This run uses the ASAP7 PDK with modified .lib files. The gates' delay, capacitance and power values were changed, so the results differ from those of the original ASAP7. The other PDK files (.lef, .gds, wire RC) are unchanged.

--- src/rtl/wishbone_arb_pkg.sv ---
// wishbone_arb_pkg
// Shared types and constants for the Wishbone round-robin arbiter.
//   arb_state_e       : arbiter FSM states (IDLE, GRANT)
//   N_MASTERS_DEFAULT : default number of requesting masters
//   last_owner_reset  : reset value of the round-robin pointer, chosen so
//                       that master 0 is searched first after reset
package wishbone_arb_pkg;

  typedef enum logic {
    IDLE  = 1'b0,
    GRANT = 1'b1
  } arb_state_e;

  localparam int N_MASTERS_DEFAULT = 3;

  function automatic int last_owner_reset(input int n_masters);
    return n_masters - 1;
  endfunction

endpackage

--- src/rtl/rr_picker.sv ---
// rr_picker
// Purely combinational round-robin picker. The search starts one position
// after last_owner and wraps modulo N_MASTERS; the first eligible bit wins.
// Ports:
//   eligible   : in,  N_MASTERS  - requests that may be granted
//   last_owner : in,  W_SEL      - index of the most recent owner
//   winner     : out, W_SEL      - chosen index (0 when nothing is found)
//   found      : out, 1          - at least one eligible request exists
module rr_picker #(
  parameter int N_MASTERS = 3,
  parameter int W_SEL     = $clog2(N_MASTERS)
) (
  input  logic [N_MASTERS-1:0] eligible,
  input  logic [W_SEL-1:0]     last_owner,
  output logic [W_SEL-1:0]     winner,
  output logic                 found
);

  int idx;

  // Walk offsets 1..N so the previous owner is considered last; the found
  // flag freezes the first hit while the loop keeps a fixed trip count.
  always_comb begin
    winner = '0;
    found  = 1'b0;
    idx    = 0;
    for (int k = 1; k <= N_MASTERS; k++) begin
      idx = (int'(last_owner) + k) % N_MASTERS;
      if (!found && eligible[idx]) begin
        winner = W_SEL'(idx);
        found  = 1'b1;
      end
    end
  end

endmodule

--- src/rtl/wishbone_rr_arbiter.sv ---
// wishbone_rr_arbiter
// Round-robin arbiter for the shared Wishbone bus. Ownership is held for a
// whole bus cycle (cyc rise to cyc fall); when the owner releases, the next
// requester is selected in the same cycle so handover has no idle bubble.
// Optional feature macro: WB_ARB_TIMEOUT_EN adds a watchdog that revokes
// ownership after TIMEOUT_CYCLES cycles without ack and masks the offender
// until it drops its request.
// Ports:
//   clk          : in,  1         - bus clock
//   rstn         : in,  1         - asynchronous active-low reset
//   req          : in,  N_MASTERS - cyc of each master
//   ack          : in,  1         - ack from the shared slave side
//   slave_select : out, W_SEL     - registered owner index (mux select)
//   grant        : out, N_MASTERS - one-hot owner, zero when idle
//   bus_en       : out, 1         - high while a grant is active
//   timeout_err  : out, 1         - one-cycle pulse on revocation
module wishbone_rr_arbiter
  import wishbone_arb_pkg::*;
#(
  parameter int N_MASTERS      = N_MASTERS_DEFAULT,
  parameter int W_SEL          = $clog2(N_MASTERS),
  parameter int TIMEOUT_CYCLES = 256
) (
  input  logic                 clk,
  input  logic                 rstn,
  input  logic [N_MASTERS-1:0] req,
  input  logic                 ack,
  output logic [W_SEL-1:0]     slave_select,
  output logic [N_MASTERS-1:0] grant,
  output logic                 bus_en,
  output logic                 timeout_err
);

  localparam logic [N_MASTERS-1:0] ONE_HOT_0      = {{(N_MASTERS-1){1'b0}}, 1'b1};
  localparam logic [W_SEL-1:0]     LAST_OWNER_RST = W_SEL'(last_owner_reset(N_MASTERS));

  arb_state_e             state, state_next;
  logic [W_SEL-1:0]       owner, owner_next;
  logic [W_SEL-1:0]       last_owner, last_owner_next;
  logic [N_MASTERS-1:0]   owner_onehot;
  logic [N_MASTERS-1:0]   pick_vec;
  logic [W_SEL-1:0]       pick_winner;
  logic                   pick_found;
  logic                   new_grant;
  logic                   timeout_hit;
  logic [N_MASTERS-1:0]   mask_q;

  assign owner_onehot = ONE_HOT_0 << owner;

  // The current owner is never a candidate while it holds the bus: either it
  // has released, or the watchdog is revoking it.
  assign pick_vec = req & ~mask_q & ((state == GRANT) ? ~owner_onehot : '1);

  rr_picker #(
    .N_MASTERS (N_MASTERS),
    .W_SEL     (W_SEL)
  ) u_picker (
    .eligible   (pick_vec),
    .last_owner (last_owner),
    .winner     (pick_winner),
    .found      (pick_found)
  );

  // Next-state logic: requests from others are ignored while the owner keeps
  // cyc high, so block cycles are never split.
  always_comb begin
    state_next      = state;
    owner_next      = owner;
    last_owner_next = last_owner;
    new_grant       = 1'b0;
    case (state)
      IDLE: begin
        if (pick_found) begin
          state_next      = GRANT;
          owner_next      = pick_winner;
          last_owner_next = pick_winner;
          new_grant       = 1'b1;
        end
      end
      GRANT: begin
        if (!req[owner] || timeout_hit) begin
          if (pick_found) begin
            owner_next      = pick_winner;
            last_owner_next = pick_winner;
            new_grant       = 1'b1;
          end else begin
            state_next = IDLE;
          end
        end
      end
      default: state_next = IDLE;
    endcase
  end

  // State and ownership registers; grant is recomputed from the next state so
  // it never shows a stale owner, and reset drops it immediately.
  always_ff @(posedge clk or negedge rstn) begin
    if (!rstn) begin
      state      <= IDLE;
      owner      <= '0;
      last_owner <= LAST_OWNER_RST;
      grant      <= '0;
    end else begin
      state      <= state_next;
      owner      <= owner_next;
      last_owner <= last_owner_next;
      grant      <= (state_next == GRANT) ? (ONE_HOT_0 << owner_next) : '0;
    end
  end

  assign slave_select = owner;
  assign bus_en       = (state == GRANT);

`ifdef WB_ARB_TIMEOUT_EN
  localparam int CNT_W = $clog2(TIMEOUT_CYCLES + 1);

  logic [CNT_W-1:0] wd_count;
  logic             timeout_err_q;

  // The counter is 0 in the first cycle of every grant, so reaching
  // TIMEOUT_CYCLES-1 means that many grant cycles passed without ack.
  assign timeout_hit = (state == GRANT) && !ack &&
                       (wd_count == CNT_W'(TIMEOUT_CYCLES - 1));

  // A revoked master stays masked until it drops cyc, so it cannot grab the
  // bus again with the same hung cycle.
  always_ff @(posedge clk or negedge rstn) begin
    if (!rstn) begin
      wd_count      <= '0;
      mask_q        <= '0;
      timeout_err_q <= 1'b0;
    end else begin
      timeout_err_q <= timeout_hit;
      mask_q        <= (mask_q & req) | (timeout_hit ? owner_onehot : '0);
      if (new_grant || ack || state != GRANT) begin
        wd_count <= '0;
      end else begin
        wd_count <= wd_count + 1'b1;
      end
    end
  end

  assign timeout_err = timeout_err_q;
`else
  logic unused_ack;
  localparam int unused_timeout_cycles = TIMEOUT_CYCLES;

  assign unused_ack  = ack;
  assign mask_q      = '0;
  assign timeout_hit = 1'b0;
  assign timeout_err = 1'b0;
`endif

endmodule

--- config.mk ---
export PLATFORM = asap7
export DESIGN_NAME = wishbone_rr_arbiter
export DESIGN_NICKNAME = d
export VERILOG_FILES = /design/src/rtl/wishbone_arb_pkg.sv /design/src/rtl/rr_picker.sv /design/src/rtl/wishbone_rr_arbiter.sv
export SDC_FILE = /design/constraint.sdc
export NUM_CORES = 1
export LEC_CHECK = 0
export ABC_AREA = 1
export BC_NLDM_LIB_FILES = /design/modified/asap7sc7p5t_AO_RVT_FF_nldm_211120.lib /design/modified/asap7sc7p5t_INVBUF_RVT_FF_nldm_220122.lib /design/modified/asap7sc7p5t_OA_RVT_FF_nldm_211120.lib /design/modified/asap7sc7p5t_SIMPLE_RVT_FF_nldm_211120.lib /design/modified/asap7sc7p5t_SEQ_RVT_FF_nldm_220123.lib
export CORE_MARGIN = 2
export CORE_UTILIZATION = 55
export CORNER = BC
export CTS_CLUSTER_DIAMETER = 5
export CTS_CLUSTER_SIZE = 14
export DETAILED_ROUTE_END_ITERATION = 16
export DONT_BUFFER_PORTS = 1
export HOLD_SLACK_MARGIN = 5.0
export PLACE_DENSITY = 0.78
export SYNTH_ARGS = -nofsm -noshare
export SYNTH_HDL_FRONTEND = slang
export SYNTH_SLANG_ARGS = --single-unit
--- constraint.sdc ---
# times in ps, capacitances in fF
create_clock -name clk -period 155 [get_ports clk]
set_clock_uncertainty 10 [all_clocks]
set_input_delay 31 -clock clk [delete_from_list [all_inputs] [get_ports clk]]
set_output_delay 31 -clock clk [all_outputs]
set_load 1 [all_outputs]
--- asap7_excerpts/config.mk ---
# From asap7/config.mk (excerpt)
# A value set with ?= is a default, which the design's own settings replace.
export DONT_USE_CELLS          = *x1p*_ASAP7* *xp*_ASAP7*
export DONT_USE_CELLS          += SDF* ICG*
export IO_PLACER_H             ?= M4
export IO_PLACER_V             ?= M5
export MIN_ROUTING_LAYER       ?= M2
export MIN_CLK_ROUTING_LAYER   ?= M4
export MAX_ROUTING_LAYER       ?= M7
--- asap7_excerpts/tech.lef ---
# From asap7/lef/asap7_tech_1x_201209.lef (excerpt)
LAYER M1
  TYPE ROUTING ;
  DIRECTION VERTICAL ;
  PITCH 0.036 ;
  WIDTH 0.018 ;
END M1
LAYER M2
  TYPE ROUTING ;
  DIRECTION HORIZONTAL ;
  WIDTH 0.018 ;
  PITCH 0.045 0.036 ;
END M2
LAYER M3
  TYPE ROUTING ;
  DIRECTION VERTICAL ;
  PITCH 0.036 ;
  WIDTH 0.018 ;
END M3
LAYER M4
  TYPE ROUTING ;
  DIRECTION HORIZONTAL ;
  PITCH 0.048 ;
  WIDTH 0.024 ;
END M4
LAYER M5
  TYPE ROUTING ;
  DIRECTION VERTICAL ;
  PITCH 0.048 ;
  WIDTH 0.024 ;
END M5
LAYER M6
  TYPE ROUTING ;
  DIRECTION HORIZONTAL ;
  PITCH 0.064 ;
  WIDTH 0.032 ;
END M6
LAYER M7
  TYPE ROUTING ;
  DIRECTION VERTICAL ;
  PITCH 0.064 ;
  WIDTH 0.032 ;
  TYPE ROUTING ;
  DIRECTION VERTICAL ;
END M7
# From asap7/lef/asap7sc7p5t_28_R_1x_220121a.lef (excerpt)
SITE asap7sc7p5t
  CLASS CORE ;
  SIZE 0.054 BY 0.270 ;
END asap7sc7p5t
--- asap7_excerpts/setRC.tcl ---
# From asap7/setRC.tcl (excerpt)
# kohm/um and fF/um, for estimates until the routed wires are extracted.
set_layer_rc -layer M2 -resistance 4.62311E-02 -capacitance 1.84542E-01
set_layer_rc -layer M3 -resistance 3.63251E-02 -capacitance 1.53955E-01
set_layer_rc -layer M4 -resistance 2.03083E-02 -capacitance 1.89434E-01
set_layer_rc -layer M5 -resistance 1.93005E-02 -capacitance 1.71593E-01
set_layer_rc -layer M6 -resistance 1.18619E-02 -capacitance 1.76146E-01
set_layer_rc -layer M7 -resistance 1.25311E-02 -capacitance 1.47030E-01
set_wire_rc -signal -resistance 3.23151E-02 -capacitance 1.73323E-01
set_wire_rc -clock -resistance 5.13971E-02 -capacitance 1.44549E-01
--- asap7_excerpts/modified/cells.lib ---
/* modified .lib (not the original values) */
/* Excerpt of the modified library that the flow read. Cells: for some kinds of gate, the type with
   the most total area after synthesis. It also covers part of the worst setup path after synthesis.
   Some of that path's arcs have their delay table, with only the index points near the path's slews
   and loads. Further tables are examples, with their first few index points only. All files have
   the units and conditions of the first. Everything else is left out. */
/* /design/modified/asap7sc7p5t_AO_RVT_FF_nldm_211120.lib (modified) */
library (asap7sc7p5t_AO_RVT_FF_nldm_211120) {
  delay_model : table_lookup;
  capacitive_load_unit (1,ff);
  leakage_power_unit : "1pW";
  time_unit : "1ps";
  voltage_unit : "1V";
  nom_voltage : 0.77;
  lu_table_template (delay_template_7x7_x1) {
    variable_1 : input_net_transition;
    variable_2 : total_output_net_capacitance;
  }
  cell (AOI21x1_ASAP7_75t_R) {
    area : 0.11664;
    leakage_power () {
      value : 104.222;
    }
    pin (Y) {
      direction : output;
      function : "(!A1 * !B) + (!A2 * !B)";
      timing () {
        related_pin : "A1";
        timing_sense : negative_unate;
        timing_type : combinational;
        cell_rise (delay_template_7x7_x1) {
          index_1 ("5, 10, 20");
          index_2 ("0.36, 0.72");
          values ( \
            "5.49069, 6.44402", \
            "6.35568, 7.41549", \
            "7.53913, 8.75946" \
          );
        }
      }
    }
    pin (A1) {
      direction : input;
      capacitance : 0.954638;
    }
    pin (A2) {
      direction : input;
      capacitance : 0.839123;
    }
    pin (B) {
      direction : input;
      capacitance : 0.956047;
    }
  }
}
/* /design/modified/asap7sc7p5t_INVBUF_RVT_FF_nldm_220122.lib (modified) */
library (asap7sc7p5t_INVBUF_RVT_FF_nldm_211120) {
  lu_table_template (delay_template_7x7_x1) {
    variable_1 : input_net_transition;
    variable_2 : total_output_net_capacitance;
  }
  power_lut_template (power_template_7x7_x1) {
    variable_1 : input_transition_time;
    variable_2 : total_output_net_capacitance;
  }
  cell (BUFx2_ASAP7_75t_R) {
    area : 0.0729;
    leakage_power () {
      value : 113.072;
    }
    pin (Y) {
      direction : output;
      function : "A";
      timing () {
        related_pin : "A";
        timing_sense : positive_unate;
        timing_type : combinational;
        cell_rise (delay_template_7x7_x1) {
          index_1 ("5, 10, 20");
          index_2 ("1.44, 2.88");
          values ( \
            "7.6998, 9.08748", \
            "8.625, 10.0091", \
            "10.2646, 11.6401" \
          );
        }
      }
    }
    pin (A) {
      direction : input;
      capacitance : 0.473174;
    }
  }
  cell (INVx1_ASAP7_75t_R) {
    area : 0.04374;
    leakage_power () {
      value : 61.6446;
    }
    pin (Y) {
      direction : output;
      function : "!A";
      internal_power () {
        related_pin : "A";
        rise_power (power_template_7x7_x1) {
          index_1 ("5, 10, 20");
          index_2 ("0.72, 1.44, 2.88");
          values ( \
            "0.149869, 0.154352, 0.158029", \
            "0.144299, 0.146996, 0.149726", \
            "0.146244, 0.147299, 0.148178" \
          );
        }
      }
    }
    pin (A) {
      direction : input;
      capacitance : 0.526461;
    }
  }
  cell (INVx8_ASAP7_75t_R) {
    area : 0.1458;
    pin (Y) {
      direction : output;
      function : "!A";
      timing () {
        related_pin : "A";
        timing_sense : negative_unate;
        timing_type : combinational;
        cell_rise (delay_template_7x7_x1) {
          index_1 ("40, 80, 160");
          index_2 ("5.76, 11.52");
          values ( \
            "12.228, 16.4669", \
            "16.3333, 22.1424", \
            "22.3547, 29.9154" \
          );
        }
      }
    }
    pin (A) {
      direction : input;
      capacitance : 3.94347;
    }
  }
}
/* /design/modified/asap7sc7p5t_SIMPLE_RVT_FF_nldm_211120.lib (modified) */
library (asap7sc7p5t_SIMPLE_RVT_FF_nldm_250407) {
  lu_table_template (delay_template_7x7) {
    variable_1 : input_net_transition;
    variable_2 : total_output_net_capacitance;
  }
  power_lut_template (power_template_7x7) {
    variable_1 : input_transition_time;
    variable_2 : total_output_net_capacitance;
  }
  cell (AND2x2_ASAP7_75t_R) {
    area : 0.08748;
    cell_leakage_power : 122.462;
    leakage_power () {
      value : 122.462;
    }
    pin (Y) {
      direction : output;
      function : "(A * B)";
    }
    pin (A) {
      direction : input;
      capacitance : 0.599459;
    }
    pin (B) {
      direction : input;
      capacitance : 0.611632;
    }
  }
  cell (AND2x4_ASAP7_75t_R) {
    area : 0.1458;
    pin (Y) {
      direction : output;
      function : "(A * B)";
      timing () {
        related_pin : "A";
        timing_sense : positive_unate;
        timing_type : combinational;
        cell_fall (delay_template_7x7) {
          index_1 ("5, 10");
          index_2 ("2.88, 5.76");
          values ( \
            "8.2777, 9.57174", \
            "9.26283, 10.5572" \
          );
        }
      }
    }
    pin (A) {
      direction : input;
      capacitance : 1.19599;
    }
    pin (B) {
      direction : input;
      capacitance : 1.15254;
    }
  }
  cell (NAND2x1_ASAP7_75t_R) {
    area : 0.08748;
    cell_leakage_power : 115.376;
    leakage_power () {
      value : 115.376;
    }
    pin (Y) {
      direction : output;
      function : "(!A) + (!B)";
      timing () {
        related_pin : "A";
        timing_sense : negative_unate;
        timing_type : combinational;
        cell_rise (delay_template_7x7) {
          index_1 ("5, 10, 20");
          index_2 ("0.72, 1.44");
          values ( \
            "7.91004, 9.95234", \
            "9.58186, 11.6364", \
            "12.5402, 14.9847" \
          );
        }
      }
    }
    pin (A) {
      direction : input;
      capacitance : 1.12214;
    }
    pin (B) {
      direction : input;
      capacitance : 1.12377;
    }
  }
  cell (NOR2x2_ASAP7_75t_R) {
    area : 0.1458;
    cell_leakage_power : 134.87;
    leakage_power () {
      value : 134.87;
    }
    pin (Y) {
      direction : output;
      function : "(!A * !B)";
      timing () {
        related_pin : "B";
        timing_sense : negative_unate;
        timing_type : combinational;
        cell_rise (delay_template_7x7) {
          index_1 ("5, 10, 20, 40");
          index_2 ("1.44, 2.88, 5.76");
          values ( \
            "3.8368, 5.08379, 7.48283", \
            "4.71262, 6.03509, 8.44458", \
            "5.83224, 7.584, 10.4202", \
            "7.33465, 9.60548, 13.3182" \
          );
        }
      }
      internal_power () {
        related_pin : "B";
        rise_power (power_template_7x7) {
          index_1 ("5, 10");
          index_2 ("1.44, 2.88, 5.76");
          values ( \
            "1.36469, 1.39497, 1.41811", \
            "1.33079, 1.35978, 1.38884" \
          );
        }
      }
    }
    pin (A) {
      direction : input;
      capacitance : 1.7499;
    }
    pin (B) {
      direction : input;
      capacitance : 1.84806;
    }
  }
  cell (NOR3x2_ASAP7_75t_R) {
    area : 0.2916;
    pin (Y) {
      direction : output;
      function : "(!A * !B * !C)";
      timing () {
        related_pin : "A";
        timing_sense : negative_unate;
        timing_type : combinational;
        cell_fall (delay_template_7x7) {
          index_1 ("5, 10");
          index_2 ("1.44, 2.88, 5.76");
          values ( \
            "4.33037, 5.53406, 7.79008", \
            "5.2366, 6.44559, 8.72701" \
          );
        }
      }
    }
    pin (A) {
      direction : input;
      capacitance : 2.40739;
    }
    pin (B) {
      direction : input;
      capacitance : 2.35342;
    }
    pin (C) {
      direction : input;
      capacitance : 2.18446;
    }
  }
  cell (TIEHIx1_ASAP7_75t_R) {
    area : 0.04374;
    cell_leakage_power : 0.873494;
    leakage_power () {
      value : 0.873494;
    }
    pin (H) {
      direction : output;
      function : "1";
    }
  }
}
/* /design/modified/asap7sc7p5t_SEQ_RVT_FF_nldm_220123.lib (modified) */
library (asap7sc7p5t_SEQ_RVT_FF_nldm_220123) {
  lu_table_template (delay_template_7x7) {
    variable_1 : input_net_transition;
    variable_2 : total_output_net_capacitance;
  }
  power_lut_template (passive_power_template_7x1) {
    variable_1 : input_transition_time;
  }
  cell (DFFASRHQNx1_ASAP7_75t_R) {
    area : 0.37908;
    leakage_power () {
      value : 173.511;
    }
    pin (QN) {
      direction : output;
      function : "IQN";
      timing () {
        related_pin : "CLK";
        timing_sense : non_unate;
        timing_type : rising_edge;
        cell_fall (delay_template_7x7) {
          index_1 ("5, 10");
          index_2 ("5.76, 11.52");
          values ( \
            "57.5177, 73.3642", \
            "59.0834, 74.9293" \
          );
        }
      }
    }
    pin (CLK) {
      direction : input;
      capacitance : 0.518247;
      internal_power () {
        when : "(!D * !RESETN * !SETN * !QN)";
        rise_power (passive_power_template_7x1) {
          index_1 ("5, 10");
          values ( \
            "0.41478, 0.408778" \
          );
        }
      }
    }
    pin (D) {
      direction : input;
      capacitance : 0.642132;
    }
    pin (RESETN) {
      direction : input;
      capacitance : 0.826996;
    }
    pin (SETN) {
      direction : input;
      capacitance : 1.19939;
    }
    ff (IQN,IQNN) {
      clear : "!SETN";
      clocked_on : "CLK";
      next_state : "!D";
      preset : "!RESETN";
    }
  }
}
(results with the modified .lib)
Word-level counts from Yosys, hierarchy flattened

Cells that the tools add are included.

Bits in latches: 0
ROM bits: 0
Bits of input ports: 6
Memories: 0
Output and inout port bits: 7
Memory bits (writable): 0
Register bits: 8
Word-level logic and storage cells: 52

Shifts and indexed selects: 2
Div/mod/pow operators: 3
Reduce and logical (&&, ||, !) cells: 4
Equal/unequal tests: 1
Magnitude comparators: 4
Bitwise logic cells: 3
Multipliers: 0
Mux-type cells: 28
$add $sub $neg: 3

Operator list:

| cell                                                                      | number |
|---|---|
| 32-bit by 4-bit < comparator with 1-bit output (second input constant)    | 3 |
| 32-bit by 3-bit remainder unit with 32-bit output (second input constant) | 3 |
| 2-bit two-way mux                                                         | 7 |
| 1-bit two-way mux                                                         | 12 |
| 1-bit binary-select mux with 2-bit select                                 | 4 |
| 2-bit one-hot mux with 2 select lines                                     | 2 |
| 2-bit by 2-bit adder with 3-bit output (second input constant)            | 2 |
| 3-bit two-way mux                                                         | 2 |
| 1-bit by 2-bit left shift with 3-bit output (first input constant)        | 2 |
| 2-bit by 1-bit adder with 3-bit output (second input constant)            | 1 |
| 3-bit bitwise AND                                                         | 1 |
| 2-bit by 3-bit < comparator with 1-bit output (second input constant)     | 1 |
| 3-bit NOT                                                                 | 1 |
| 1-bit logical AND                                                         | 2 |
| 1-bit zero test                                                           | 2 |
| 2-bit inequality test (second input constant)                             | 1 |
| 1-bit one-hot mux with 2 select lines                                     | 1 |
| 1-bit NOT                                                                 | 1 |

Longest topological paths before layout

Depth in word-level cells: 19
Mapped depth: 14
Mapped depth without buffers: 14

By module

From an unflattened synthesis, not the netlist that was laid out.

Cell total of the unflattened synthesis: 97
Area total of the unflattened synthesis: 12.495 µm²

Modules (own cells, without submodules):

| module              | area each (µm²) | sequential area each (µm²) | cells an instance | times used |
|---|---|---|---|---|
| wishbone_rr_arbiter | 9.156           | 3.033                      | 65                | 1 |
| rr_picker           | 3.339           | 0.000                      | 32                | 1 |

Worst setup path after synthesis

OpenSTA, ideal clock, no wires.

Path kind: flip-flop to flip-flop
From: register owner[1], in the netlist slave_select[1]
To: register owner[1], in the netlist slave_select[1]
Library setup time: 14.6 ps
Stages on the path, launching flop included: 15
Path slack: -19.6 ps
Data required time: 130.4 ps
Path buffers: 0
Data arrival time: 150.0 ps
Clock period less this slack: 174.6 ps
Path through: DFFASRHQNx1 -> INVx8 -> NOR3x2 -> NOR2x2 -> NOR2x2 -> NOR2x1 -> NOR2x2 -> NOR2x2 -> NOR3x2 -> NOR2x2 -> INVx5 -> NOR2x2 -> NOR2x2 -> AND2x4 -> INVx5

Longest elaborated chain between the ends: 17
Elaborated cells on any way between the ends: 28
Classes of those cells: 1 x shift; 21 x mux; 2 x bitwise; 4 x reduce/logical

Ends and longest elaborated chain:

| element                                                | RTL line                                             | text |
|---|---|---|
| start, declared                                        | wishbone_rr_arbiter.sv:38                            | `logic [W_SEL-1:0] owner, owner_next;` |
| start signal, assigned                                 | wishbone_rr_arbiter.sv:105                           | `owner <= owner_next;` |
| 1-bit by 2-bit left shift with 3-bit output            | wishbone_rr_arbiter.sv:48                            | `assign owner_onehot = ONE_HOT_0 << owner;` |
| 3-bit NOT                                              | wishbone_rr_arbiter.sv:52                            | `assign pick_vec = req & ~mask_q & ((state == GRANT) ? ~owner_onehot : '1);` |
| 3-bit two-way mux                                      | wishbone_rr_arbiter.sv:52                            |  |
| 3-bit bitwise AND                                      | wishbone_rr_arbiter.sv:52                            |  |
| 1-bit binary-select mux with 2-bit select              | rr_picker.sv:29                                      | `if (!found && eligible[idx]) begin` |
| 1-bit two-way mux (implied by the code) (2 in series)  | rr_picker.sv:29                                      |  |
| 1-bit two-way mux                                      | rr_picker.sv:29                                      |  |
| 1-bit zero test                                        | rr_picker.sv:29                                      |  |
| 1-bit logical AND                                      | rr_picker.sv:29                                      |  |
| 1-bit two-way mux                                      | rr_picker.sv:29                                      |  |
| 1-bit zero test                                        | rr_picker.sv:29                                      |  |
| 1-bit logical AND                                      | rr_picker.sv:29                                      |  |
| 2-bit two-way mux or 1-bit two-way mux (tied branches) | rr_picker.sv:29                                      |  |
| 2-bit two-way mux                                      | wishbone_rr_arbiter.sv:73, wishbone_rr_arbiter.sv:82 |  |
| 2-bit two-way mux                                      | wishbone_rr_arbiter.sv:81                            | `if (!req[owner] \|\| timeout_hit) begin` |
| 2-bit one-hot mux with 2 select lines *                | wishbone_rr_arbiter.sv:71                            | `case (state)` |
| named net owner_next[1]                                | wishbone_rr_arbiter.sv:38                            |  |

The timed path passes the listed nets; every way through them passes the cells marked *. The select of a mux whose other input is x is not followed.
A chain may end at the register's enable or synchronous reset.

Final worst setup path

From: register owner[0], in the netlist slave_select[0]
To: register owner[1], in the netlist slave_select[1]

Same word-level chain as after synthesis.

Cells and area after synthesis, for the excerpt's cell types

Cells by type:

| cell type                     | number | area of all instances (µm²) |
|---|---|---|
| DFFASRHQNx1                   | 8      | 3.033 |
| NOR2x2                        | 14     | 2.041 |
| NOR3x2                        | 5      | 1.458 |
| INVx1                         | 15     | 0.656 |
| AND2x2                        | 5      | 0.437 |
| AND2x4                        | 2      | 0.292 |
| AOI21x1                       | 2      | 0.233 |
| INVx8                         | 1      | 0.146 |
| NAND2x1                       | 1      | 0.087 |
| BUFx2                         | 1      | 0.073 |
| TIEHIx1                       | 1      | 0.044 |
| types not in the excerpt (11) | 35     | 3.193 |
| all cells                     | 90     | 11.693 |

Cell delays on the worst setup path before layout

OpenSTA, ideal clock, no wires.

Path kind: flip-flop to flip-flop
Clock arrival at the launching flip-flop: 0.0 ps

Arcs:

| cell type   | timing arc | edge in and out | slew at the input (ps) | fanout | load (fF) | cell delay (ps) |
|---|---|---|---|---|---|---|
| DFFASRHQNx1 | CLK -> QN  | rise -> fall    | 0.0                    | 2      | 6.29      | 57.4 |
| INVx8       | A -> Y     | fall -> rise    | 43.8                   | 4      | 6.33      | 13.0 |
| NOR3x2      | B -> Y     | rise -> fall    | 15.7                   | 2      | 2.43      | 8.1 |
| NOR2x2      | B -> Y     | fall -> rise    | 14.7                   | 3      | 3.29      | 7.1 |
| NOR2x2      | B -> Y     | rise -> fall    | 9.5                    | 2      | 1.83      | 4.8 |
| NOR2x1      | B -> Y     | fall -> rise    | 6.7                    | 1      | 1.85      | 6.0 |
| NOR2x2      | B -> Y     | rise -> fall    | 9.0                    | 1      | 1.84      | 4.7 |
| NOR2x2      | B -> Y     | fall -> rise    | 5.8                    | 2      | 3.60      | 5.8 |
| NOR3x2      | A -> Y     | rise -> fall    | 9.0                    | 3      | 3.12      | 6.4 |
| NOR2x2      | B -> Y     | fall -> rise    | 10.6                   | 2      | 3.40      | 6.6 |
| INVx5       | A -> Y     | rise -> fall    | 9.0                    | 4      | 5.37      | 7.0 |
| NOR2x2      | B -> Y     | fall -> rise    | 8.4                    | 2      | 2.80      | 5.7 |
| NOR2x2      | B -> Y     | rise -> fall    | 7.7                    | 3      | 2.80      | 5.3 |
| AND2x4      | A -> Y     | fall -> fall    | 7.0                    | 1      | 2.48      | 8.5 |
| INVx5       | A -> Y     | fall -> rise    | 3.9                    | 1      | 0.64      | 3.4 |

Data arrival time: 150.0 ps
Data required time: 130.4 ps
Path slack: -19.6 ps

(results with the modified .lib)
==> results.sh <==
export IMPL_status="complete, but fails checks"
export IMPL_violations="setup timing"
export IMPL_drv_slew=0
export IMPL_drive_gt1_share_pct=61.9
export IMPL_final_cell_area_um2=16.9
export IMPL_period_share_pct=107
export IMPL_numPortBuffers=0
export IMPL_drt_iter0_drc=6
export IMPL_grt_pass1_wl_um=466
export IMPL_tns_ps=-60.9
export IMPL_dpl_cell_area_um2=15.4
export IMPL_crit_top_cell="NOR2x2"
export IMPL_wl_per_cell_um=1.63
export IMPL_p_int_uw=712
export IMPL_utilization_pct=86.1
export IMPL_cp_required_ps=148
export IMPL_combPwrFrac_pct=81.3
export IMPL_cts_num_sinks=8
export IMPL_crit_chain="BUFx3 > INVx6 > NOR3x2 > NOR2x2 > NOR2x2 > NOR2x1 > NOR2x2 > NOR2x2 > NOR3x2 > NOR2x2 > INVx5 > NOR2x2 > NOR2x2 > AND2x4 > INVx5"
export IMPL_rows=16
export IMPL_regArea_um2=3.03
export IMPL_synth_ff_type="DFFASRHQNx1"
export IMPL_crit_fanout=3
export IMPL_synth_area_um2=11.7
export IMPL_synthDistinctLibCells=22
export IMPL_final_cell_mix="BUFx3 (33), NOR2x2 (15), INVx1 (14), NOR2x1 (11), INVx2 (9)"
export IMPL_start_util_pct=59.7
export IMPL_synth_area_leader_cell="DFFASRHQNx1"
export IMPL_pwr_share_seq_pct=13.8
export IMPL_r2r_cells=15
export IMPL_clkTransAtPathRegs_ps=7
export IMPL_setup_slack_ps=-10.4
export IMPL_synth_top_area_share_pct=25.9
export IMPL_crit_slowest_cell="DFFASRHQNx1"
export IMPL_worstMarginPinSlew_ps=23.1
export IMPL_synth_area_top_cells="DFFASRHQNx1 (26%), NOR2x2 (17%), NOR3x2 (12%), NOR2x1 (9.0%), INVx1 (5.6%)"
export IMPL_rsz0062_at_grt="yes"
export IMPL_cts_tree="built"
export IMPL_die_w_um=8.61
export IMPL_timing_rr_end="slave_select[1]"
export IMPL_syn_inst=90
export IMPL_cts_buffer_depth=2
export IMPL_grt_total_usage_pct=4.95
export IMPL_num_io_pins=13
export IMPL_firstDrtPassIters=2
export IMPL_synth_warnings=1
export IMPL_arrival_ps=159
export IMPL_min_period_ps=165
export IMPL_grt_pass1_vias=989
export IMPL_switching_share_pct=39.9
export IMPL_remaining_drc_errors=0
export IMPL_async_reset_ff_share_pct=100
export IMPL_dp_hpwl_um=180
export IMPL_worstReg2RegStart="slave_select[0]"
export IMPL_h_tree_depth=1
export IMPL_maxCapViolCount=0
export IMPL_die_h_um=8.61
export IMPL_die_area_um2=74.1
export IMPL_core_um2=19.6
export IMPL_hold_ws_ps=8.43
export IMPL_yosysSeqAreaShare_pct=25.9
export IMPL_powerDensity_nw_per_um2=70300
export IMPL_r2r_slack_ps=-10
export IMPL_multi_input_area_um2=6.98
export IMPL_pre_cts_slack_ps=-5.46
export IMPL_antenna_left=0
export IMPL_grt_max_degree=8
export IMPL_slew_headroom_pct=92.8
export IMPL_wl_um=278
export IMPL_setup_violations=8
export IMPL_n_antenna_cell=0
export IMPL_hold_violations=0
export IMPL_finalNetCount=147
export IMPL_switching_power_uw=473
export IMPL_cts_root_buf="BUFx2"
export IMPL_area_growth_pct=44.3
export IMPL_critPathMaxStageDelay_ps=40
export IMPL_worstSetupEndpointType="flop"
export IMPL_critPathKind="reg2reg"
export IMPL_crit_path_start_kind="flop"
export IMPL_cts_made_buffers=3
export IMPL_irDropWorstVdd_v=0.0225
export IMPL_gp_congestion=0.524
export IMPL_avgSynthCellArea_um2=0.130
export IMPL_p_leak_nw=14.1
export IMPL_p_clk_share_pct=5.0
export IMPL_hp_class="in2async"
export IMPL_via_per_inst=5.13
export IMPL_yosys_register_bits=8
export IMPL_clock_latency_ps=16
export IMPL_final_common_cell="BUFx3"
export IMPL_fmax_mhz=6050
export IMPL_overflow=0
export IMPL_fillerInstances=77
export IMPL_vias=877
-- power groups by stage --
stage	clock (mW)	combinational (mW)	sequential (mW)
2_1_floorplan	0	0.582	0.192
3_3_place_gp	0	0.862	0.163
3_5_place_dp	0	0.874	0.164
4_1_cts	0.0582	0.933	0.163
5_1_grt	0.0631	0.994	0.165
6_report	0.0587	0.963	0.164
-- through the flow --
step | instances | power (mW)
CTS | 170 | 1.15
detailed placement | 156 | 1.04
global placement | 156 | 1.02
global route | 171 | 1.22
floorplan | 97 | 0.774
finish | 171 | 1.19
-- cell families (layout without fill, tap and decap cells) --
family,count (synthesis),count (layout),share of synthesized area [%]
simple gates,48,48,55.7
buf+inv,30,72,15.6
flops,8,8,25.9
other cells,2,9,0.748
compound gates,2,2,2.00
-- registers in the layout (all words and copies together) (netlist names) --
| register | flops |
|---|---|
| grant | 3 |
| bus_en | 1 |
| slave_select | 2 |
| last_owner | 2 |
-- final cells by class --
type | count | area share, %
Tap cell | 32 | 5.53
Multi-Input combinational cell | 50 | 41.4
Clock buffer | 3 | 1.30
Inverter | 29 | 10.5
Timing Repair Buffer | 40 | 21.0
Tie cell | 9 | 2.33
Sequential cell | 8 | 18.0
-- layer usage --
| layer | share of wire (%) | GRT usage (%) | wire (um) | vias up |
|---|---|---|---|---|
| M5 | 2.9 | 1.81 | 8 | 0 |
| M7 | 0 | 0 | 0 | - |
| M2 | 32 | 7.77 | 88 | 476 |
| M6 | 0 | 0 | 0 | 0 |
| M3 | 56 | 11.8 | 156 | 46 |
| M4 | 8.6 | 2.32 | 24 | 12 |
| M1 | - | - | - | 343 |
-- Yosys cell counts, types with 2 or more instances --
| master | count |
|---|---|
| INVx1 | 15 |
| NOR2x2 | 14 |
| NOR2x1 | 12 |
| DFFASRHQNx1 | 8 |
| INVx2 | 8 |
| AND2x2 | 5 |
| NOR3x2 | 5 |
| NOR3x1 | 4 |
| AND2x4 | 2 |
| AND3x1 | 2 |
| AND5x1 | 2 |
| AOI21x1 | 2 |
| INVx5 | 2 |
-- critical path: cells and delay by family, from the launching register on --
kind,cells,cell delay (ps)
AND/OR/NAND/NOR,11,68
buffers and inverters,4,29
flip-flops,1,40
-- worst max path at each step --
stage,startpoint,endpoint,slack [ps],cells past startpoint
2_1_floorplan,slave_select[1],slave_select[1],-20,14
3_3_place_gp,last_owner[0],slave_select[1],-3,13
3_5_place_dp,slave_select[0],slave_select[1],-5,15
4_1_cts,slave_select[0],grant[2],-6,15
5_1_grt,slave_select[0],slave_select[1],-17,15
6_report,slave_select[0],slave_select[1],-10,15
-- repair_timing --
action | in CTS | in global routing
resized for setup | 1 | 2
pin swaps | 4 | 6
endpoints found under the hold margin | 8 | 0
setup buffers | 6 | 1
setup endpoints to repair | 8 | 8
hold buffers | 5 | 0
gates cloned | 0 | 0
No activity file was read; power rests on OpenSTA's default activity.
